## src/rtl/demux_pkg.sv

```systemverilog
// Shared types and constants for the 1-to-2 stream demultiplexer.
package demux_pkg;

  // Packet-routing FSM: IDLE picks the destination per beat, ROUTE holds it locked.
  typedef enum logic {
    IDLE  = 1'b0,
    ROUTE = 1'b1
  } demux_state_t;

  localparam logic SEL_M0 = 1'b0;
  localparam logic SEL_M1 = 1'b1;

endpackage : demux_pkg

```

## src/rtl/stream_reg_slice.sv

```systemverilog
// One-entry registered stream stage: loads on request, drains on downstream ready.
module stream_reg_slice #(
  parameter int unsigned N = 4
) (
  input  logic         clk,
  input  logic         rst,
  input  logic [N-1:0] data_i,
  input  logic         last_i,
  input  logic         load_i,
  output logic         can_load_c_o,
  output logic [N-1:0] data_o,
  output logic         last_o,
  output logic         valid_o,
  input  logic         ready_i
);

  logic [N-1:0] data_q, data_d;
  logic         last_q, last_d;
  logic         valid_q, valid_d;

  // Room for a new beat when empty or when the held beat leaves this cycle.
  assign can_load_c_o = !valid_q || ready_i;

  // Next-entry selection: a load wins over a drain and keeps the stage full.
  always_comb begin
    data_d  = data_q;
    last_d  = last_q;
    valid_d = valid_q;
    if (load_i) begin
      data_d  = data_i;
      last_d  = last_i;
      valid_d = 1'b1;
    end else if (valid_q && ready_i) begin
      valid_d = 1'b0;
    end
  end

  // Entry registers, cleared asynchronously.
  always_ff @(posedge clk or posedge rst) begin
    if (rst) begin
      data_q  <= '0;
      last_q  <= 1'b0;
      valid_q <= 1'b0;
    end else begin
      data_q  <= data_d;
      last_q  <= last_d;
      valid_q <= valid_d;
    end
  end

  assign data_o  = data_q;
  assign last_o  = last_q;
  assign valid_o = valid_q;

endmodule : stream_reg_slice

```

## src/rtl/demux_1x2_stream.sv

```systemverilog
// 1-to-2 stream demultiplexer; the destination is locked for the whole packet.
module demux_1x2_stream
  import demux_pkg::*;
#(
  parameter int unsigned N = 4
) (
  input  logic         clk,
  input  logic         rst,
  input  logic [N-1:0] s_data,
  input  logic         s_sel,
  input  logic         s_last,
  input  logic         s_valid,
  output logic         s_ready,
  output logic [N-1:0] m0_data,
  output logic         m0_last,
  output logic         m0_valid,
  input  logic         m0_ready,
  output logic [N-1:0] m1_data,
  output logic         m1_last,
  output logic         m1_valid,
  input  logic         m1_ready,
  output logic         busy,
  output logic         cur_sel
);

  demux_state_t state_q, state_d;
  logic         cur_sel_q, cur_sel_d;
  logic         dest_c;
  logic         m0_can_load_c, m1_can_load_c;
  logic         accept_c;
  logic         load0_c, load1_c;

  // Destination: live s_sel on a packet's first beat, the locked select afterwards.
  assign dest_c = (state_q == ROUTE) ? cur_sel_q : s_sel;

  // Input ready follows the destination stage only; held low throughout reset.
  assign s_ready  = !rst && ((dest_c == SEL_M1) ? m1_can_load_c : m0_can_load_c);
  assign accept_c = s_valid && s_ready;
  assign load0_c  = accept_c && (dest_c == SEL_M0);
  assign load1_c  = accept_c && (dest_c == SEL_M1);

  // Packet tracking: a non-last first beat locks the select until the last beat.
  always_comb begin
    state_d   = state_q;
    cur_sel_d = cur_sel_q;
    unique case (state_q)
      IDLE: begin
        if (accept_c && !s_last) begin
          state_d   = ROUTE;
          cur_sel_d = s_sel;
        end
      end
      ROUTE: begin
        if (accept_c && s_last) begin
          state_d = IDLE;
        end
      end
      default: state_d = IDLE;
    endcase
  end

  // FSM state and locked select registers.
  always_ff @(posedge clk or posedge rst) begin
    if (rst) begin
      state_q   <= IDLE;
      cur_sel_q <= SEL_M0;
    end else begin
      state_q   <= state_d;
      cur_sel_q <= cur_sel_d;
    end
  end

  assign busy    = (state_q == ROUTE);
  assign cur_sel = cur_sel_q;

  stream_reg_slice #(.N(N)) u_slice_m0 (
    .clk          (clk),
    .rst          (rst),
    .data_i       (s_data),
    .last_i       (s_last),
    .load_i       (load0_c),
    .can_load_c_o (m0_can_load_c),
    .data_o       (m0_data),
    .last_o       (m0_last),
    .valid_o      (m0_valid),
    .ready_i      (m0_ready)
  );

  stream_reg_slice #(.N(N)) u_slice_m1 (
    .clk          (clk),
    .rst          (rst),
    .data_i       (s_data),
    .last_i       (s_last),
    .load_i       (load1_c),
    .can_load_c_o (m1_can_load_c),
    .data_o       (m1_data),
    .last_o       (m1_last),
    .valid_o      (m1_valid),
    .ready_i      (m1_ready)
  );

endmodule : demux_1x2_stream

```

## config.mk

```make
export PLATFORM = asap7
export DESIGN_NAME = demux_1x2_stream
export DESIGN_NICKNAME = d
export VERILOG_FILES = /design/src/rtl/demux_pkg.sv /design/src/rtl/stream_reg_slice.sv /design/src/rtl/demux_1x2_stream.sv
export SDC_FILE = /design/constraint.sdc
export NUM_CORES = 1
export LEC_CHECK = 0
export ABC_AREA = 1
export BUFFER_PORTS_ARGS = -buffer_cell BUFx4_ASAP7_75t_R
export CELL_PAD_IN_SITES_DETAIL_PLACEMENT = 1
export CELL_PAD_IN_SITES_GLOBAL_PLACEMENT = 1
export CORE_ASPECT_RATIO = 0.6
export CORE_MARGIN = 1.2
export CORE_UTILIZATION = 40
export CORNER = TC
export CTS_CLUSTER_DIAMETER = 30
export DETAILED_ROUTE_END_ITERATION = 8
export PLACE_DENSITY_LB_ADDON = 0.08
export SYNTH_ARGS = -nofsm -noshare
export SYNTH_HDL_FRONTEND = slang
export SYNTH_SLANG_ARGS = --single-unit
```

## constraint.sdc

```tcl
# times in ps, capacitances in fF
create_clock -name clk -period 308 [get_ports clk]
set_clock_uncertainty 10 [all_clocks]
set_input_delay 46.2 -clock clk [delete_from_list [all_inputs] [get_ports clk]]
set_output_delay 46.2 -clock clk [all_outputs]
set_load 1 [all_outputs]
```

==> results of run 1 <==
logic make-up (layout without fill, tap and decap cells):
family,after synthesis,count (layout),share of synthesized area (%)
AOI/OAI and AO/OA,17,17,16.2
buffers and inverters,19,48,8.22
DFF,14,14,46.7
other,1,14,0.385
and+or+nand+nor,24,24,28.5
stage by stage:
step           setup WS (ps)  std cells  hold slack (ps)  cell area (µm²)
2_1_floorplan           48.3         88             32.8             11.9
3_3_place_gp            45.0        142             46.6             15.3
3_5_place_dp            37.5        142             47.3             15.3
4_1_cts                 4.70        145             7.64             15.5
5_1_grt                 2.37        145             7.01             15.6
6_report                11.7        145             8.45             15.6
power breakdown:
group          leakage (µW)  internal [µW]  switching, µW  total, µW
Combinational       0.00792           51.0           39.0       90.0
Clock              0.000205           10.1           16.0       26.1
Sequential          0.00248           73.6           13.8       87.3
routing by layer:
| layer | track usage, % | vias up | wire [µm] |
|---|---|---|---|
| M1 | - | 302 | - |
| M2 | 11.0 | 406 | 94 |
| M3 | 7.82 | 41 | 86 |
| M4 | 2.94 | 20 | 18 |
| M5 | 2.98 | 0 | 21 |
| M6 | 0 | 0 | 0 |
| M7 | 0 | - | 0 |
worst paths after layout:
check,start,end,slack [ps],cells past startpoint
min,m1_ready,u_slice_m1.valid_o,8,2
min in group asynchronous,rst,u_slice_m0.valid_o,35,3
min reg2reg,u_slice_m0.last_o,u_slice_m0.last_o,46,1
max in group asynchronous,rst,u_slice_m1.data_o[2],231,3
max reg2reg,busy,u_slice_m1.data_o[3],34,5
max,busy,s_ready,12,5
cell usage in the layout (no fill, tap or decap), types with 2 or more instances in the layout:
master	count
BUFx4	25
OA21x2	4
NAND3x1	6
NOR2x2	3
DFFASRHQNx1	14
BUFx3	2
INVx1	18
AO21x1	3
NAND2x1	4
AOI21x1	2
AND2x4	2
OAI21x1	8
BUFx2	3
TIEHIx1	14
NOR2x1	4
critical path, delay by kind of cell (launching register included):
kind	cells	cell delay, ps
flip-flops	1	79
AND/OR/NAND/NOR	3	69
buffers and inverters	1	26
AO/OA/AOI/OAI	1	23
layout make-up:
cell class              count  area (µm²)  area share (%)
well taps                  28       0.816            5.23
tie cells                  14       0.612            3.93
multi-input cells          41        5.13            32.9
clock buffers               3       0.219            1.40
flip-flops and latches     14        5.31            34.0
inverters                  18       0.787            5.05
repair buffers             27        2.73            17.5
sequential cells by signal, summed over array words and instances (netlist names):
signal              flops
u_slice_m0.data_o       4
u_slice_m1.data_o       4
busy                    1
cur_sel                 1
u_slice_m0.last_o       1
u_slice_m0.valid_o      1
u_slice_m1.last_o       1
u_slice_m1.valid_o      1
==> run metrics, run 1 <==
area growth from synthesis to layout 37.4%; Worst path max stage delay 79 ps; top cells by instance count after synthesis INVx1 (18), DFFASRHQNx1 (14), OAI21x1 (8); die width 9.28 µm; share of cells above drive strength 1 35.9%; Power Density 13000 nW/µm²; crit share post-route 96.2%; worst path cell trace AND2x4, OAI21x1, NAND2x2, NOR2x2, BUFx4; post-route setup TNS 0 ps; post_cts resized 0; DR pass1 iterations 3; Seq/Total Area, Yosys 46.7%; Placer Congestion 0.528; most common cell in the netlist INVx1; Final Hold Viols 0; Gate Count Post-Synth 75; I/O pins 26; outcome finished, final reports clean; DRC 0; I/O Buffers 25; WS Path Type flip-flop to output pin; Post CTS Setup Buffer Count 0; synthesized area per cell 0.151 µm²; Post-synth ARST share 100%; Iteration-0 DRC Markers 6; die span in y 6.53 µm; GRT overflow 0; fmax 3380 MHz; mapped cell area 11.4 µm²; post-synth top area share 46.7%; Worst-Margin Slew 96.8 ps; vias in the first global route 818; first-pass GRT wire length 379 µm; Total GRT Usage 4.97%; CTS tree done; Tot Pwr 203 µW; Leak Pwr 0.0106 µW; Hold Buf Count CTS 0; WP data arrival 240 ps; top post-synthesis cells by area DFFASRHQNx1 (47%), NAND3x1 (8.5%), OAI21x1 (8.2%), INVx1 (6.9%), NAND2x1 (3.9%); WL final 221 µm; Yosys cell types 17; Routed Antenna Nets 0; CP startpoint kind flip-flop; flops & latches, synth 14; final critical-path required period 296 ps; Initial Util 44.2%; Hold Path Class input port to flip-flop; std cell rows 14; Post-synth top flop DFFASRHQNx1; n_diodes 0; RSZ-0062 raised after global routing no; relative slew slack 69.7%; Worst-path clk slew 24 ps; area of the die 60.6 µm²; Final nets 130; routed wire length per instance 1.52 µm; fillers 192; largest area contributor in the netlist DFFASRHQNx1; Worst-Skew Late Latency 42 ps; Num CTS Buffers 3; slowest cell on the critical path DFFASRHQNx1; Final Setup Violations 0; Max Root-Sink Buffers 2; Vias per Instance 5.30; max_cap viols 0; H-tree depth 1; total number of vias 769; Core ar. 25.7 µm²; Worst setup EP type output pin; maximum fanout along the worst path 3; HPWL Detailed 185 µm; Worst EP required 252 ps; peak supply drop 2.15 mV; max-slew violations 0; largest net degree at the start of global routing 15; CTS Root Cell BUFx2; TritonCTS Sinks 14; Ys Warns 1; post-layout util 60.7%
Note: power is estimated with default switching activity, not from simulation.
==> run 2: changes to the inputs <==
--- a/config.mk
+++ b/config.mk
@@ -11,7 +11,7 @@
 export CELL_PAD_IN_SITES_GLOBAL_PLACEMENT = 1
 export CORE_ASPECT_RATIO = 0.6
 export CORE_MARGIN = 1.2
-export CORE_UTILIZATION = 40
+export CORE_UTILIZATION = 36
 export CORNER = TC
 export CTS_CLUSTER_DIAMETER = 30
 export DETAILED_ROUTE_END_ITERATION = 8
==> constraint.sdc (replaced) <==
# times in ps, capacitances in fF
create_clock -name clk -period 240 [get_ports clk]
set_clock_uncertainty 10 [all_clocks]
set_input_delay 36 -clock clk [delete_from_list [all_inputs] [get_ports clk]]
set_output_delay 36 -clock clk [all_outputs]
set_load 1 [all_outputs]
==> run metrics, run 2 (synthesis gave the netlist of run 1 again) <==
peak supply drop 3.01 mV; maximum fanout along the worst path 8; most common cell after layout, fill and taps aside BUFx4; routed wire length per instance 1.60 µm; I/O pins 26; slowest cell on the critical path DFFASRHQNx1; WP data arrival 286 ps; die width 9.65 µm; Routed Antenna Nets 0; area growth from synthesis to layout 51.3%; WL final 257 µm; WS Path Type flip-flop to flip-flop; Final nets 143; total number of vias 854; FF-to-FF End u_slice_m1.data_o[0]; post-layout util 59.1%; Worst-Skew Late Latency 43 ps; CTS tree done; max-slew violations 0; R2R depth 7; outcome complete, but fails checks; Core ar. 29.1 µm²; fin cells 161; area of the die 65.2 µm²; Num CTS Buffers 3; fin worst setup slack -29.0 ps; Vias per Instance 5.30; R2R setup slack -29 ps; Worst EP required 257 ps; hold path endpoint u_slice_m0.data_o[2]; share of cells above drive strength 1 43.5%; n_diodes 0; RSZ-0062 raised after global routing yes; DR pass1 iterations 2; most frequent cells in the layout BUFx4 (24), INVx1 (18), DFFASRHQNx1 (14), TIEHIx1 (14), BUFx3 (13); fillers 210; Leak Pwr 0.0129 µW; failing checks negative setup slack; vias in the first global route 834; # placed instances 150; first-pass GRT wire length 418 µm; Worst path max stage delay 76 ps; H-tree depth 1; Max Root-Sink Buffers 2; std cell rows 15; crit share post-route 112%; DRC 0; max_cap viols 0; Worst setup EP type flip-flop; relative slew slack 84.8%; largest net degree at the start of global routing 15; Initial Util 39.0%; CP startpoint kind flip-flop; Hold Crit Depth 3; die span in y 6.75 µm; Hold Path Class input port to flip-flop; fmax 3720 MHz; Total GRT Usage 5.42%; Final Hold Viols 0; Worst-Margin Slew 48.5 ps; Power Density 17000 nW/µm²; GRT overflow 0; I/O Buffers 25; Hold Startpoint s_data[2]; CTS Root Cell BUFx2; Worst-path clk slew 27 ps; TritonCTS Sinks 14; Final Setup Violations 15; HPWL Detailed 199 µm; Placer Congestion 0.496; worst path cell trace AND2x4, NOR2x2, BUFx3, OR4x1, BUFx6f, NAND2x1, OA21x2; reg2reg start busy; final critical-path required period 269 ps; Iteration-0 DRC Markers 7
[run 2: layout make-up]
| cell class | count | area (µm²) | area share (%) |
|---|---|---|---|
| Clock buffer | 4 | 0.394 | 2.29 |
| Inverter | 18 | 0.787 | 4.58 |
| Multi-Input combinational cell | 41 | 5.26 | 30.6 |
| Sequential cell | 14 | 5.31 | 30.9 |
| Tap cell | 30 | 0.875 | 5.09 |
| Tie cell | 14 | 0.612 | 3.56 |
| Timing Repair Buffer | 40 | 3.95 | 23.0 |
[run 2: metal layers]
| layer | wire length, µm | up-vias | GRT usage, % |
|---|---|---|---|
| M1 | - | 328 | - |
| M2 | 111 | 469 | 12.6 |
| M3 | 105 | 40 | 9.06 |
| M4 | 22 | 17 | 2.95 |
| M5 | 16 | 0 | 2.17 |
| M6 | 0 | 0 | 0 |
| M7 | 0 | - | 0 |
[run 2: power by group]
group,internal (µW),switching [µW]
Sequential,94.3,16.6
Combinational,76.5,54.9
Clock,26.7,23.3
[run 2: what timing repair did]
action                                 CTS  global route
pin swaps                               12             1
endpoints found under the hold margin    1             0
setup endpoints to repair               12            15
setup buffers                            6             1
hold buffers                             1             0
gates resized for setup                  2             1
[run 2: worst max-delay path by stage]
stage / from / to / slack [ps] / depth (start not counted)
after detailed placement: busy / u_slice_m0.last_o / -8 / 6
after floorplan: busy / u_slice_m1.data_o[0] / -19 / 6
after CTS: busy / s_ready / -27 / 5
after global placement: busy / cur_sel / -5 / 6
final: busy / u_slice_m1.data_o[0] / -29 / 7
after global routing: busy / s_ready / -35 / 5
[run 2: worst max-delay path, delay by kind of cell (launching register included)]
family / cells / cell delay (ps)
buffers and inverters: 2 / 47
and+or+nand+nor: 4 / 96
AOI/OAI and AO/OA: 1 / 23
DFF: 1 / 76
[run 2: stage by stage]
stage | hold WS, ps | setup TNS, ps | setup slack (ps) | power, µW | instance area (µm²)
global placement | 46.0 | -36.5 | -5.19 | 237 | 16.0
detailed placement | 46.0 | -56.5 | -7.65 | 238 | 16.0
CTS | 7.28 | -226 | -26.8 | 295 | 17.1
floorplan | 22.6 | -156 | -18.5 | 178 | 12.0
global route | 6.27 | -357 | -35.0 | 305 | 17.2
finish | 8.83 | -260 | -29.0 | 292 | 17.2
==> run 3: changes to the inputs <==
--- a/config.mk
+++ b/config.mk
@@ -6,16 +6,17 @@
 export NUM_CORES = 1
 export LEC_CHECK = 0
 export ABC_AREA = 1
-export BUFFER_PORTS_ARGS = -buffer_cell BUFx4_ASAP7_75t_R
 export CELL_PAD_IN_SITES_DETAIL_PLACEMENT = 1
 export CELL_PAD_IN_SITES_GLOBAL_PLACEMENT = 1
-export CORE_ASPECT_RATIO = 0.6
 export CORE_MARGIN = 1.2
-export CORE_UTILIZATION = 36
+export CORE_UTILIZATION = 43
 export CORNER = TC
 export CTS_CLUSTER_DIAMETER = 30
 export DETAILED_ROUTE_END_ITERATION = 8
+export DONT_BUFFER_PORTS = 1
+export MAX_ROUTING_LAYER = M5
 export PLACE_DENSITY_LB_ADDON = 0.08
+export SLEW_MARGIN = 20
 export SYNTH_ARGS = -nofsm -noshare
 export SYNTH_HDL_FRONTEND = slang
 export SYNTH_SLANG_ARGS = --single-unit
==> run metrics, run 3 (synthesis gave the netlist of run 1 again) <==
outcome complete, but fails checks; failing checks negative setup slack; Hold Path Class input port to flip-flop; Power Density 16400 nW/µm²; Top Metal Used M5; fin worst setup slack -27.5 ps; maximum fanout along the worst path 3; Core ar. 24.7 µm²; n_diodes 0; reg2reg start busy; Layout Cell Area excl Fill 16.0 µm²; slowest cell on the critical path DFFASRHQNx1; max-slew violations 0; fmax 3740 MHz; dpl ws -9.73 ps; CTS tree done; DRC 0; Worst-Margin Slew 49.3 ps; share of cells above drive strength 1 39.2%; Leak Pwr 0.0113 µW; R2R depth 7; first-pass GRT wire length 400 µm; CTS Root Cell BUFx2; DR pass1 iterations 2; vias in the first global route 832; die span in y 7.54 µm; Tot Pwr 262 µW; wire length on M2 92 µm; routed wire length per instance 1.54 µm; TritonCTS Sinks 14; worst setup path end s_ready; GRT overflow 0; M4 wire length 12 µm; Num CTS Buffers 3; CP startpoint kind flip-flop; HPWL Detailed 177 µm; std cell rows 18; Final Hold Viols 0; Final nets 132; Worst EP required 194 ps; I/O Buffers 0; final hold slack 1.69 ps; WP data arrival 221 ps; Initial Util 46.0%; FF-to-FF End u_slice_m1.data_o[3]; WL final 240 µm; die width 7.54 µm; area growth from synthesis to layout 41.2%; worst path cell trace AND2x4, NOR2x2, AND2x4, NOR2x2, BUFx3; max_cap viols 0; Worst setup EP type output pin; relative slew slack 84.6%; crit share post-route 111%; Worst-path clk slew 28 ps; R2R setup slack -26 ps; Routed Antenna Nets 0; M3 Wirelength 121 µm; Worst-Skew Late Latency 42 ps; total number of vias 780; Critical path origin busy; Placer Congestion 0.484; fin cells 156; Final Setup Violations 15; Vias per Instance 5.00; I/O pins 26; Placed Area 13.6 µm²; RSZ-0062 raised after global routing yes; area of the die 56.8 µm²; H-tree depth 1; WS Path Type flip-flop to output pin; peak supply drop 6.53 mV; # placed instances 131; most common cell after layout, fill and taps aside INVx1; Max Root-Sink Buffers 2; Worst path max stage delay 79 ps; Iteration-0 DRC Markers 12; largest net degree at the start of global routing 15; most frequent cells in the layout INVx1 (18), BUFx3 (16), DFFASRHQNx1 (14), TIEHIx1 (14), BUFx2 (12); final critical-path required period 267 ps; Total GRT Usage 7.13%
run 3: cell count changes in the layout (fill, tap and decap cells not counted), sizes merged:
cell,before,now
BUF,44,33
run 3: per-stage QoR:
| stage | utilization, % | TNS, ps |
|---|---|---|
| floorplan | - | -156 |
| global placement | 55.3 | -24.3 |
| detailed placement | 55.3 | -68.6 |
| CTS | 62.6 | -243 |
| global route | 65.0 | -394 |
| finish | 65.0 | -276 |
run 3: worst min-delay path by stage:
stage	start	end	slack, ps	cells past startpoint
2_1_floorplan	m1_ready	u_slice_m1.valid_o	23	1
3_3_place_gp	m1_ready	u_slice_m1.valid_o	23	1
3_5_place_dp	m1_ready	u_slice_m1.valid_o	23	1
4_1_cts	s_valid	busy	0.4	2
5_1_grt	s_data[2]	u_slice_m1.data_o[2]	1	2
6_report	s_data[1]	u_slice_m0.data_o[1]	2	3
run 3: worst max-delay path: cells and delay by family (launching register included):
family | cells | cell delay [ps]
flops | 1 | 79
simple gates | 4 | 81
buf+inv | 1 | 19
run 3: repair_timing:
action / 4_1_cts / 5_1_grt
setup endpoints to repair: 13 / 15
hold endpoints to repair: 26 / 1
pin swaps: 11 / 3
setup buffers: 7 / 4
resized for setup: 2 / 3
gates cloned: 1 / 0
hold buffers: 8 / 1
run 3: power by group:
part	switching, µW	internal [µW]
registers	18.3	94.3
logic	49.6	50.9
clock network	22.5	26.7
total	90.4	172
run 3: area by class of cell:
type                    instances  area, µm²
repair buffers                 29       2.64
tie cells                      14      0.612
flip-flops and latches         14       5.31
inverters                      18      0.787
fillers                       196       8.63
multi-input cells              41       5.25
clock buffers                   4      0.394
well taps                      36       1.05
run 3: per-layer routing:
metal | GRT usage (%) | up-vias
M3 | 11.3 | 44
M2 | 11.4 | 410
M5 | 1.91 | 0
M7 | - | -
M1 | - | 307
M4 | 2.01 | 19
M6 | - | 0
